<file path="config.mk">
export PLATFORM = ihp-sg13g2
export DESIGN_NAME = ram_cmd_ctrl
export DESIGN_NICKNAME = d
export VERILOG_FILES = /design/src/rtl/ram_ctrl_pkg.sv /design/src/rtl/ram_cmd_fifo.sv /design/src/rtl/ram_cmd_ctrl.sv
export SDC_FILE = /design/constraint.sdc
export NUM_CORES = 1
export LEC_CHECK = 0
export BUFFER_PORTS_ARGS = -buffer_cell sg13g2_buf_2
export CAP_MARGIN = 20
export CORE_ASPECT_RATIO = 1.4
export CORE_UTILIZATION = 25
export DETAILED_ROUTE_END_ITERATION = 10
export PLACE_DENSITY = 0.44
export RECOVER_POWER = 100
export SLEW_MARGIN = 20
export SYNTH_ARGS = -nofsm -noshare
export SYNTH_HDL_FRONTEND = slang
export SYNTH_SLANG_ARGS = --single-unit
</file>
<file path="constraint.sdc">
create_clock -name clk -period 1.2 [get_ports clk]
set_input_delay 0.12 -clock clk [delete_from_list [all_inputs] [get_ports clk]]
set_output_delay 0.12 -clock clk [all_outputs]
set_load 0.05 [all_outputs]
</file>
<file path="src/rtl/ram_ctrl_pkg.sv">
// Shared widths, FSM state and FIFO entry layout for ram_cmd_ctrl.
// Defining RAM_FILL_EN adds the FILL state and the per-entry fill bit.
package ram_ctrl_pkg;

  localparam int unsigned ADDR_W    = 4;
  localparam int unsigned DATA_W    = 8;
  localparam int unsigned RAM_WORDS = 16;

  typedef enum logic [1:0] {
    ST_IDLE     = 2'd0,
    ST_RD_ISSUE = 2'd1,
    ST_RD_WAIT  = 2'd2
`ifdef RAM_FILL_EN
    , ST_FILL   = 2'd3
`endif
  } state_t;

  typedef struct packed {
`ifdef RAM_FILL_EN
    logic              fill;
`endif
    logic              wr;
    logic [ADDR_W-1:0] addr;
    logic [DATA_W-1:0] wdata;
  } cmd_entry_t;

endpackage

</file>
<file path="src/rtl/ram_cmd_fifo.sv">
// Synchronous command FIFO with first-word fall-through head, push/pop,
// full/empty flags and occupancy count.
module ram_cmd_fifo #(
  parameter int unsigned DEPTH = 4,
  parameter int unsigned WIDTH = 8
) (
  input  logic                   clk,
  input  logic                   rst,
  input  logic                   push,
  input  logic [WIDTH-1:0]       din,
  input  logic                   pop,
  output logic [WIDTH-1:0]       dout,
  output logic                   full,
  output logic                   empty,
  output logic [$clog2(DEPTH):0] count
);

  localparam int unsigned PTR_W = $clog2(DEPTH);
  localparam int unsigned CNT_W = PTR_W + 1;

  logic [WIDTH-1:0] mem [DEPTH];
  logic [PTR_W-1:0] wr_ptr;
  logic [PTR_W-1:0] rd_ptr;
  logic             push_ok;
  logic             pop_ok;

  assign full    = (count == CNT_W'(DEPTH));
  assign empty   = (count == '0);
  assign push_ok = push && !full;
  assign pop_ok  = pop && !empty;
  assign dout    = mem[rd_ptr];

  // Storage needs no reset; validity is tracked by count.
  always_ff @(posedge clk) begin
    if (push_ok) mem[wr_ptr] <= din;
  end

  always_ff @(posedge clk or negedge rst) begin
    if (!rst) begin
      wr_ptr <= '0;
      rd_ptr <= '0;
      count  <= '0;
    end else begin
      if (push_ok) wr_ptr <= wr_ptr + PTR_W'(1);
      if (pop_ok)  rd_ptr <= rd_ptr + PTR_W'(1);
      if (push_ok && !pop_ok)      count <= count + CNT_W'(1);
      else if (pop_ok && !push_ok) count <= count - CNT_W'(1);
    end
  end

endmodule

</file>
<file path="src/rtl/ram_cmd_ctrl.sv">
// Command front-end for the 8x16 RAM: queues read/write commands and sequences
// them onto the RAM port. Defining RAM_FILL_EN enables whole-RAM fill commands.
module ram_cmd_ctrl
  import ram_ctrl_pkg::*;
#(
  parameter int unsigned DEPTH = 4
) (
  input  logic              clk,
  input  logic              rst,
  input  logic              cmd_valid,
  output logic              cmd_ready,
  input  logic              cmd_wr,
  input  logic [ADDR_W-1:0] cmd_addr,
  input  logic [DATA_W-1:0] cmd_wdata,
  input  logic              cmd_fill,
  output logic              rsp_valid,
  output logic [ADDR_W-1:0] rsp_addr,
  output logic [DATA_W-1:0] rsp_rdata,
  output logic              ram_valid,
  output logic              ram_wr_rd,
  output logic [ADDR_W-1:0] ram_add,
  output logic [DATA_W-1:0] ram_writedata,
  input  logic [DATA_W-1:0] ram_readdata
);

  localparam int unsigned ENTRY_W = $bits(cmd_entry_t);
  localparam int unsigned CNT_W   = $clog2(DEPTH) + 1;

  state_t             state;
  cmd_entry_t         push_entry;
  cmd_entry_t         head;
  logic [ENTRY_W-1:0] head_bits;
  logic [CNT_W-1:0]   count_unused;
  logic               full;
  logic               empty;
  logic               push;
  logic               pop;

`ifdef RAM_FILL_EN
  assign push_entry = '{fill: cmd_fill, wr: cmd_wr, addr: cmd_addr, wdata: cmd_wdata};
`else
  logic fill_unused;
  assign fill_unused = cmd_fill;
  assign push_entry  = '{wr: cmd_wr, addr: cmd_addr, wdata: cmd_wdata};
`endif

  assign cmd_ready = !full;
  assign push      = cmd_valid && !full;
  assign pop       = (state == ST_IDLE) && !empty;
  assign head      = cmd_entry_t'(head_bits);

  ram_cmd_fifo #(
    .DEPTH (DEPTH),
    .WIDTH (ENTRY_W)
  ) u_fifo (
    .clk   (clk),
    .rst   (rst),
    .push  (push),
    .din   (ENTRY_W'(push_entry)),
    .pop   (pop),
    .dout  (head_bits),
    .full  (full),
    .empty (empty),
    .count (count_unused)
  );

  // Sequencer; ram_wr_rd is only ever high in a cycle that is an issued write.
  always_ff @(posedge clk or negedge rst) begin
    if (!rst) begin
      state         <= ST_IDLE;
      ram_valid     <= 1'b0;
      ram_wr_rd     <= 1'b0;
      ram_add       <= '0;
      ram_writedata <= '0;
      rsp_valid     <= 1'b0;
      rsp_addr      <= '0;
      rsp_rdata     <= '0;
    end else begin
      rsp_valid <= 1'b0;
      case (state)
        ST_IDLE: begin
          if (!empty) begin
            ram_valid <= 1'b1;
`ifdef RAM_FILL_EN
            if (head.fill) begin
              ram_wr_rd     <= 1'b1;
              ram_add       <= '0;
              ram_writedata <= head.wdata;
              state         <= ST_FILL;
            end else
`endif
            if (head.wr) begin
              ram_wr_rd     <= 1'b1;
              ram_add       <= head.addr;
              ram_writedata <= head.wdata;
            end else begin
              ram_wr_rd <= 1'b0;
              ram_add   <= head.addr;
              state     <= ST_RD_ISSUE;
            end
          end else begin
            ram_valid <= 1'b0;
            ram_wr_rd <= 1'b0;
          end
        end
        ST_RD_ISSUE: begin
          ram_valid <= 1'b0;
          state     <= ST_RD_WAIT;
        end
        ST_RD_WAIT: begin
          rsp_valid <= 1'b1;
          rsp_addr  <= ram_add;
          rsp_rdata <= ram_readdata;
          state     <= ST_IDLE;
        end
`ifdef RAM_FILL_EN
        // Walk every address; completion reports the last address and fill value.
        ST_FILL: begin
          if (ram_add == ADDR_W'(RAM_WORDS - 1)) begin
            ram_valid <= 1'b0;
            ram_wr_rd <= 1'b0;
            rsp_valid <= 1'b1;
            rsp_addr  <= ram_add;
            rsp_rdata <= ram_writedata;
            state     <= ST_IDLE;
          end else begin
            ram_add <= ram_add + ADDR_W'(1);
          end
        end
`endif
        default: state <= ST_IDLE;
      endcase
    end
  end

endmodule

</file>
# --- Word-level counts from Yosys, hierarchy flattened ---
# Memories as Yosys holds them, arrays and structs flattened.
# Index checks and enable logic that the tools add are counted.
word_totals:
  regBits: 36
  mem_bits_rw: 52
  input_bits: 25
  out_inout_bits: 28
  word_cells: 51
  n_memories: 1
memory_table:
  columns: ["memory", "depth", "width", "rd", "rd_ports_with_merged_regs", "write_ports", "line", "text"]
  rows:
  - ["u_fifo.mem", 4, 13, 1, 0, 1, "ram_cmd_fifo.sv:21", "logic [WIDTH-1:0] mem [DEPTH];"]
classes:
  addsub: 4
  n_eq_ne: 5
  muxes: 12
  bitwise_logic: 1
  n_reduce_logical: 17
ops:
  columns: ["op", "n"]
  rows:
  - ["$logic_and 1x1->1", 6]
  - ["$mux 1", 6]
  - ["$mux 3", 2]
  - ["$add 2x1->2 const B", 2]
  - ["$logic_not 1->1", 4]
  - ["$mux 2", 2]
  - ["$ne 2x2->1 const B", 2]
  - ["$pmux 2 s2", 1]
  - ["$reduce_and 2->1", 2]
  - ["$reduce_bool 2->1", 2]
  - ["$add 3x1->3 const B", 1]
  - ["$eq 3x3->1 const B", 1]
  - ["$logic_not 3->1", 1]
  - ["$reduce_and 3->1", 1]
  - ["$sub 3x1->3 const B", 1]
  - ["$eq 2x1->1 const B", 1]
  - ["$eq 2x2->1 const B", 1]
  - ["$logic_not 2->1", 1]
  - ["$pmux 1 s2", 1]
  - ["$not 1->1", 1]

# --- Depth between registers and ports, before layout ---
# Gate-level depths: netlist (run 1).
logic_depth:
  depth_word: 8
  depth_mapped: 6
  ltp_nobuf: 4

# --- By module ---
# From an unflattened synthesis (run 1), not the netlist that was laid out.
unflattened:
  cells_unflattened: 240
  hier_area_um2: 6943.7
by_module_without_submodules:
  columns: ["mod", "instances", "cells_per_inst", "area_each_um2", "seq_area_each_um2"]
  rows:
  - ["ram_cmd_fifo", 1, 176, 4980.5, 2890.3]
  - ["ram_cmd_ctrl", 1, 64, 1963.2, 1420.7]

# --- Worst setup path after synthesis (run 1) ---
# No wires, ideal clock.
synth_path:
  path_kind: "register to register"
  startpoint: "reg u_fifo.count[0]"
  endpoint: "mem u_fifo.mem[1][0] in the netlist's numbering"
  arrival_ps: 897
  required_time_ps: 1078
  path_slack_ps: 182
  path_stages_with_launch: 7
  period_less_slack_ps: 1018
  cell_sequence: "dfrbpq_1 > nor2_2 > a21oi_2 > and3_1 > buf_2 > buf_8 > mux2_1"
synth_between:
  elab_chain_len: 6
synth_rtl:
  columns: ["element", "line", "text"]
  rows:
  - ["start, declared", "ram_cmd_fifo.sv:15", "output logic [$clog2(DEPTH):0] count"]
  - ["start signal, assigned", "ram_cmd_fifo.sv:46", "if (push_ok && !pop_ok) count <= count + CNT_W'(1);"]
  - ["start signal, assigned", "ram_cmd_fifo.sv:47", "else if (pop_ok && !push_ok) count <= count - CNT_W'(1);"]
  - ["$eq 3x3->1 (*)", "ram_cmd_fifo.sv:27", "assign full = (count == CNT_W'(DEPTH));"]
  - ["$logic_not 1->1 (*)", "ram_cmd_fifo.sv:29, ram_cmd_ctrl.sv:48", null]
  - ["$logic_and 1x1->1", "ram_cmd_ctrl.sv:48", "assign push = cmd_valid && !full;"]
  - ["$logic_and 1x1->1 (*)", "ram_cmd_fifo.sv:29", "assign push_ok = push && !full;"]
  - ["$mux 1 (*)", "ram_cmd_fifo.sv:35", "if (push_ok) mem[wr_ptr] <= din;"]
  - ["$mux 1 (implied by the code) (*)", "ram_cmd_fifo.sv:35", null]
  - ["end, declared", "ram_cmd_fifo.sv:21", null]
# Mark *: on every way between the ends. The rest lies on a longest branch, timed or not.

# --- Worst setup path after layout (run 1) ---
layout_path:
  startpoint: "reg u_fifo.count[1]"
  endpoint: "mem u_fifo.mem[0][10] in the netlist's numbering"
# Same word-level chain as after synthesis.

==> flow_metrics.env, run 1 <==
export IMPL_hold_slack_ns=0.0393
export IMPL_insertion_delay_ns=0.29
export IMPL_peakVddDrop_uv=10800
export IMPL_cp_start_kind="flop"
export IMPL_vias=2118
export IMPL_fin_crit_ns=1.08
export IMPL_ff2ff_setup_slack_ns=0.12
export IMPL_cap_violations=0
export IMPL_cts_root_buf="buf_8"
export IMPL_taps=0
export IMPL_rsz0062_at_grt="false"
export IMPL_fp_dieH_um=230
export IMPL_wirelength_um=11500
export IMPL_sw_frac_of_total=0.243
export IMPL_crit_fanout=6
export IMPL_worst_path_max_delay_cell="dfrbpq_1"
export IMPL_required_ns=1.37
export IMPL_yosysMostFrequentCell="dfrbpq_1"
export IMPL_dieWidth_um=174
export IMPL_fin_setup_tns_ns=0
export IMPL_ant_nets=0
export IMPL_outcome="finished, violations left"
export IMPL_syn_instance_count=233
export IMPL_worst_slack_ns=0.119
export IMPL_track_usage=0.0415
export IMPL_ys_flop_type="dfrbpq_1"
export IMPL_r2r_end="u_fifo.mem[0][10]$_DFFE_PP_"
export IMPL_hpwlAfterDp_um=8430
export IMPL_via_per_inst=5.49
export IMPL_tightest_slew_ns=0.282
export IMPL_clock_sinks=88
export IMPL_n_antenna_cell=0
export IMPL_firstDrtPassIters=4
export IMPL_hold_path_endpoint="u_fifo.mem[3][2]$_DFFE_PP_"
export IMPL_ff2ff_path_depth=5
export IMPL_nets=405
export IMPL_fmax_mhz=925
export IMPL_syn_area_um2=6790
export IMPL_cts_tree="done"
export IMPL_arrival_ns=1.26
export IMPL_relSlewSlack=0.888
export IMPL_yosysUniqueCellTypes=27
export IMPL_powerDensity_nw_per_um2=1540
export IMPL_stdcell_count=386
export IMPL_intPower_mw=10.1
export IMPL_avgRoutedWirePerCell_um=29.8
export IMPL_rows=51
export IMPL_die_area_um2=40100
export IMPL_drive_gt1_frac=0.137
export IMPL_netSwitchingPower_mw=3.24
export IMPL_hold_viol=0
export IMPL_grt_pass1_vias=2405
export IMPL_period_share=0.901
export IMPL_synthTopCellsByCount="88 x dfrbpq_1, 76 x mux2_1, 13 x mux4_1"
export IMPL_p_clk_frac=0.221
export IMPL_dp_slack_ns=0.0999
export IMPL_power_frac_comb=0.287
export IMPL_hold_depth=2
export IMPL_placed_cells=352
export IMPL_cp_cell_sequence="or2_1 > o21ai_1 > nor3_2 > buf_4 > mux2_1"
export IMPL_ys_warn_count=1
export IMPL_cts_buffers=17
export IMPL_ys_seq_area_frac=0.635
export IMPL_drt_iter0_drc=48
export IMPL_grt_overflow=0
export IMPL_synth_avg_cell_area_um2=29.2
export IMPL_io_buffers=51
export IMPL_synth_top_area_frac=0.635
export IMPL_violations="max-fanout violations"
export IMPL_synthTopCellsByArea="dfrbpq_1 63%, mux2_1 20%, mux4_1 7.3%, buf_8 1.0%, buf_4 0.85%"
export IMPL_r2r_start="u_fifo.count[1]$_DFFE_PN0P_"
export IMPL_min_path_type="input pin to flop"
export IMPL_clockBufferDepth=2
export IMPL_syn_to_final_growth_pct=27.0
export IMPL_start_util=0.254
export IMPL_routabilityCongestion=0.511
export IMPL_drv_fanout=1
export IMPL_worstSetupEndpointType="flop"
export IMPL_cts_clk_slew_worst_paths_ns=0.03
export IMPL_grt_max_degree=17
export IMPL_pin_count=53
export IMPL_synth_seq_cells=88
export IMPL_grt_pass1_wl_um=17400
export IMPL_power_leakage_nw=1190
export IMPL_drt_drc_violations_left=0
export IMPL_skew_ns=0.00192
export IMPL_crit_type="flop to flop"
export IMPL_setup_viol=0
export IMPL_antenna_found_initial=0
export IMPL_p_seq_frac=0.492
export IMPL_h_tree_depth=4
export IMPL_fill_cells=1714
export IMPL_min_delay_start="cmd_wdata[2]"
export IMPL_fp_coreArea_um2=26700
export IMPL_drv_slew=0
export IMPL_yosys_area_top_type="dfrbpq_1"
export IMPL_critical_path_max_stage_delay_ns=0.24
[flip-flops by register name (all words and copies together) (netlist names)]
name,count
ram_wr_rd,1
rsp_rdata,8
u_fifo.count,3
rsp_addr,4
ram_add,4
u_fifo.mem,52
ram_writedata,8
u_fifo.rd_ptr,2
rsp_valid,1
u_fifo.wr_ptr,2
ram_valid,1
state,2
[cells by family (layout without fill, tap and decap cells)]
logic type,count (synthesis),count (layout),share of synthesized area
multiplexers,89,89,0.276
AO/OA/AOI/OAI,7,7,0.0109
AND/OR/NAND/NOR,26,26,0.0371
XOR/XNOR,5,5,0.0107
flip-flops,88,88,0.635
buffers and inverters,17,119,0.0296
other,1,52,0.00107
[per-stage QoR]
stage           util  cell area [um2]  total power, mW
2_1_floorplan      -             7160             9.55
3_3_place_gp   0.290             7750             10.6
3_5_place_dp   0.290             7750             10.6
4_1_cts        0.321             8580             13.6
5_1_grt        0.323             8630             13.9
6_report       0.323             8630             13.3
[power groups by stage]
stage               logic (mW)  clock network [mW]  registers (mW)
detailed placement        3.99                   0            6.62
finish                    3.82                2.93            6.55
floorplan                 2.39                   0            7.15
CTS                       4.00                3.00            6.59
global placement          3.98                   0            6.60
global route              4.12                3.10            6.69
[cell type report]
class | count | area (um2) | share of cell area
clock buffer | 17 | 749 | 0.0869
tie | 52 | 377 | 0.0438
inverter | 4 | 21.8 | 0.00252
multi-input combinational | 127 | 2270 | 0.263
sequential | 88 | 4310 | 0.500
timing repair buffer | 90 | 853 | 0.0989
clock inverter | 8 | 43.5 | 0.00505
[worst max path at each step]
stage | depth (start not counted) | startpoint | to | slack, ns
6_report | 5 | u_fifo.count[1]$_DFFE_PN0P_ | u_fifo.mem[0][10]$_DFFE_PP_ | 0.12
5_1_grt | 5 | u_fifo.count[1]$_DFFE_PN0P_ | u_fifo.mem[3][7]$_DFFE_PP_ | 0.02
4_1_cts | 5 | u_fifo.count[1]$_DFFE_PN0P_ | u_fifo.mem[2][6]$_DFFE_PP_ | 0.07
3_5_place_dp | 5 | u_fifo.count[1]$_DFFE_PN0P_ | u_fifo.mem[2][7]$_DFFE_PP_ | 0.1
3_3_place_gp | 5 | u_fifo.count[1]$_DFFE_PN0P_ | u_fifo.mem[2][2]$_DFFE_PP_ | 0.09
2_1_floorplan | 6 | u_fifo.count[0]$_DFFE_PN0P_ | u_fifo.mem[1][0]$_DFFE_PP_ | 0.18
[layout by cell type (no fill, tap or decap)]
cell type and instances:
nand2_2 1, a21oi_1 1, inv_1 12, nand3_1 4, nor2b_1 4, nand3b_1 2, buf_16 16, and3_1 1
a21oi_2 1, dfrbpq_1 88, nor3_2 1, xnor2_1 4, tiehi 52, xor2_1 1, buf_2 26, buf_1 50
nor2_2 1, nand2_1 3, buf_4 2, nor2_1 2, mux2_1 76, nor3_1 4, a22oi_1 1, mux4_1 13
o21ai_1 3, dlygate4sd3_1 8, or2_1 3, a21o_1 1, buf_8 5
[critical path, delay by kind of cell, from the launching register on]
kind / cells / cell delay, ns
buffers and inverters: 1 / 0.18
DFF: 1 / 0.24
and+or+nand+nor: 2 / 0.26
AOI/OAI and AO/OA: 1 / 0.12
muxes: 1 / 0.17
[routing by layer]
layer	up-vias	GRT usage	routed length [um]
Metal1	1179	-	-
Metal2	937	0.107	6300
Metal3	2	0.0647	5190
Metal4	0	0	3
Metal5	-	0	0
[timing repair]
item	CTS	global route
hold buffers	2	6
endpoints found under the hold margin	2	6
setup buffers	0	1
resized for setup	0	0
endpoints found under the setup margin	0	9
(Power assumes the default switching activity.)
==> run 2: changes to the inputs <==
--- a/config.mk
+++ b/config.mk
@@ -12,6 +12,7 @@
 export DETAILED_ROUTE_END_ITERATION = 10
 export PLACE_DENSITY = 0.44
 export RECOVER_POWER = 100
+export REMOVE_ABC_BUFFERS = 1
 export SLEW_MARGIN = 20
 export SYNTH_ARGS = -nofsm -noshare
 export SYNTH_HDL_FRONTEND = slang
==> run 2 against run 1 <==
  * The flow still finishes with violations (max-fanout violations)
  * Routed wire length shrank 1.6%
  * Fmax shrank 1.3%
  * Via count grew 0.80%
  * Global-route usage shrank 0.055 points
  * Clock skew grew 0.0032 ns
  * Final cell count shrank 1.8%
  * Critical path depth is the same
  * Final area shrank 0.90%
  * First-iteration DRC count grew 58%
  * Clock-buffer cell count is the same
  * Power is essentially flat
  * Critical endpoint is now u_fifo.mem[0][9]$_DFFE_PP_
  * Largest power group unchanged
==> flow_metrics.env, run 2 (synthesis results as in run 1) <==
export IMPL_outcome="finished, violations left"
export IMPL_violations="max-fanout violations"
export IMPL_vias=2135
export IMPL_fin_crit_ns=1.09
export IMPL_grt_pass1_wl_um=17400
export IMPL_grt_overflow=0
export IMPL_hpwlAfterDp_um=8530
export IMPL_required_ns=1.37
export IMPL_ant_nets=0
export IMPL_setup_viol=0
export IMPL_cts_buffers=17
export IMPL_cts_tree="done"
export IMPL_power_leakage_nw=1190
export IMPL_final_cell_mix="87 x dfrbpq_1, 76 x mux2_1, 52 x tiehi"
export IMPL_cap_violations=0
export IMPL_via_per_inst=5.63
export IMPL_rows=51
export IMPL_n_antenna_cell=0
export IMPL_die_area_um2=40100
export IMPL_dieWidth_um=174
export IMPL_drv_fanout=1
export IMPL_cp_cell_sequence="or2_1 > o21ai_1 > nor3_2 > buf_2 > mux2_1"
export IMPL_skew_ns=0.00512
export IMPL_cts_clk_slew_worst_paths_ns=0.03
export IMPL_worstSetupEndpointType="flop"
export IMPL_drv_slew=0
export IMPL_peakVddDrop_uv=9530
export IMPL_min_path_type="input pin to flop"
export IMPL_drt_iter0_drc=76
export IMPL_crit_type="flop to flop"
export IMPL_avgRoutedWirePerCell_um=29.8
export IMPL_utilization=0.320
export IMPL_crit_fanout=7
export IMPL_hold_viol=0
export IMPL_clockBufferDepth=2
export IMPL_drt_drc_violations_left=0
export IMPL_worst_path_max_delay_cell="dfrbpq_1"
export IMPL_stdcell_count=379
export IMPL_final_common_cell="dfrbpq_1"
export IMPL_cts_root_buf="buf_8"
export IMPL_track_usage=0.0409
export IMPL_tightest_slew_ns=0.254
export IMPL_seqCellArea_um2=4310
export IMPL_io_buffers=51
export IMPL_drive_gt1_frac=0.148
export IMPL_multi_input_area_um2=2270
export IMPL_grt_max_degree=17
export IMPL_rsz0062_at_grt="false"
export IMPL_fmax_mhz=913
export IMPL_finalInstanceArea_um2=8550
export IMPL_total_power_mw=13.3
export IMPL_hold_slack_ns=0.0196
export IMPL_fill_cells=1707
export IMPL_largest_reg_flops=52
export IMPL_cp_start_kind="flop"
export IMPL_arrival_ns=1.26
export IMPL_fp_dieH_um=230
export IMPL_syn_to_final_growth_pct=25.8
export IMPL_ff2ff_setup_slack_ns=0.11
export IMPL_largest_register="u_fifo.mem"
export IMPL_antenna_found_initial=0
export IMPL_relSlewSlack=0.899
export IMPL_routabilityCongestion=0.494
export IMPL_wirelength_um=11300
export IMPL_period_share=0.912
export IMPL_start_util=0.254
export IMPL_clock_sinks=88
export IMPL_grt_pass1_vias=2452
export IMPL_pin_count=53
export IMPL_fp_coreArea_um2=26700
export IMPL_critical_path_max_stage_delay_ns=0.24
export IMPL_h_tree_depth=4
export IMPL_insertion_delay_ns=0.29
export IMPL_taps=0
export IMPL_firstDrtPassIters=4
export IMPL_nets=398
export IMPL_reg_largest_list="u_fifo.mem: 52 flops, ram_writedata: 8 flops, rsp_rdata: 8 flops"
export IMPL_place_area_um2=7740
export IMPL_powerDensity_nw_per_um2=1560
export IMPL_placed_cells=348
## run 2: cell types whose count changed in the layout (fill, tap and decap cells not counted), sizes merged
cell / change
dlygate4sd3: -4
buf: -3
## run 2: worst max-delay path: cells and delay by family (launching register included)
| family | cells | cell delay (ns) |
|---|---|---|
| muxes | 1 | 0.19 |
| AOI/OAI and AO/OA | 1 | 0.13 |
| buffers and inverters | 1 | 0.18 |
| DFF | 1 | 0.24 |
| and+or+nand+nor | 2 | 0.23 |
## run 2: worst paths after layout
| check | startpoint | to | depth (start not counted) |
|---|---|---|---|
| min reg2reg | state[1]$_DFFE_PN0P_ | state[1]$_DFFE_PN0P_ | 1 |
| max | u_fifo.count[1]$_DFFE_PN0P_ | u_fifo.mem[0][9]$_DFFE_PP_ | 5 |
| min in group asynchronous | rst | rsp_addr[3]$_DFFE_PN0P_ | 1 |
| min | ram_readdata[0] | rsp_rdata[0]$_DFFE_PN0P_ | 2 |
| max in group asynchronous | rst | u_fifo.count[1]$_DFFE_PN0P_ | 2 |
| max reg2reg | u_fifo.count[1]$_DFFE_PN0P_ | u_fifo.mem[0][9]$_DFFE_PP_ | 5 |
## run 2: final cells by class
type | count | area share
multi-input combinational | 127 | 0.266
tie | 52 | 0.0442
clock inverter | 8 | 0.00509
clock buffer | 17 | 0.0877
timing repair buffer | 83 | 0.0904
sequential | 88 | 0.505
inverter | 4 | 0.00255
## run 2: metal layers
metal,part of all wire,routed length [um],GRT usage,vias to the layer above
Metal1,-,-,-,1164
Metal2,0.50,5700,0.0949,967
Metal3,0.50,5600,0.0714,4
Metal4,0.0011,13,0,0
Metal5,0,0,0,-
## run 2: where the power goes
part	switching, mW	internal, mW
clock network	0.911	2.01
registers	0.521	6.04
logic	1.81	2.03
total	3.24	10.1
## run 2: stage by stage
| stage | setup TNS (ns) | setup slack [ns] |
|---|---|---|
| after detailed placement | 0 | 0.0223 |
| final | 0 | 0.105 |
| after global placement | 0 | 0.0598 |
| after CTS | 0 | 0.0108 |
| after global routing | 0 | 0.0226 |
| after floorplan | -1.64 | -0.102 |
## run 2: timing repair
action / 4_1_cts / 5_1_grt
hold buffers: 1 / 3
resized for setup: 0 / 1
setup buffers: 0 / 2
hold endpoints to repair: 1 / 3
setup endpoints to repair: 0 / 22
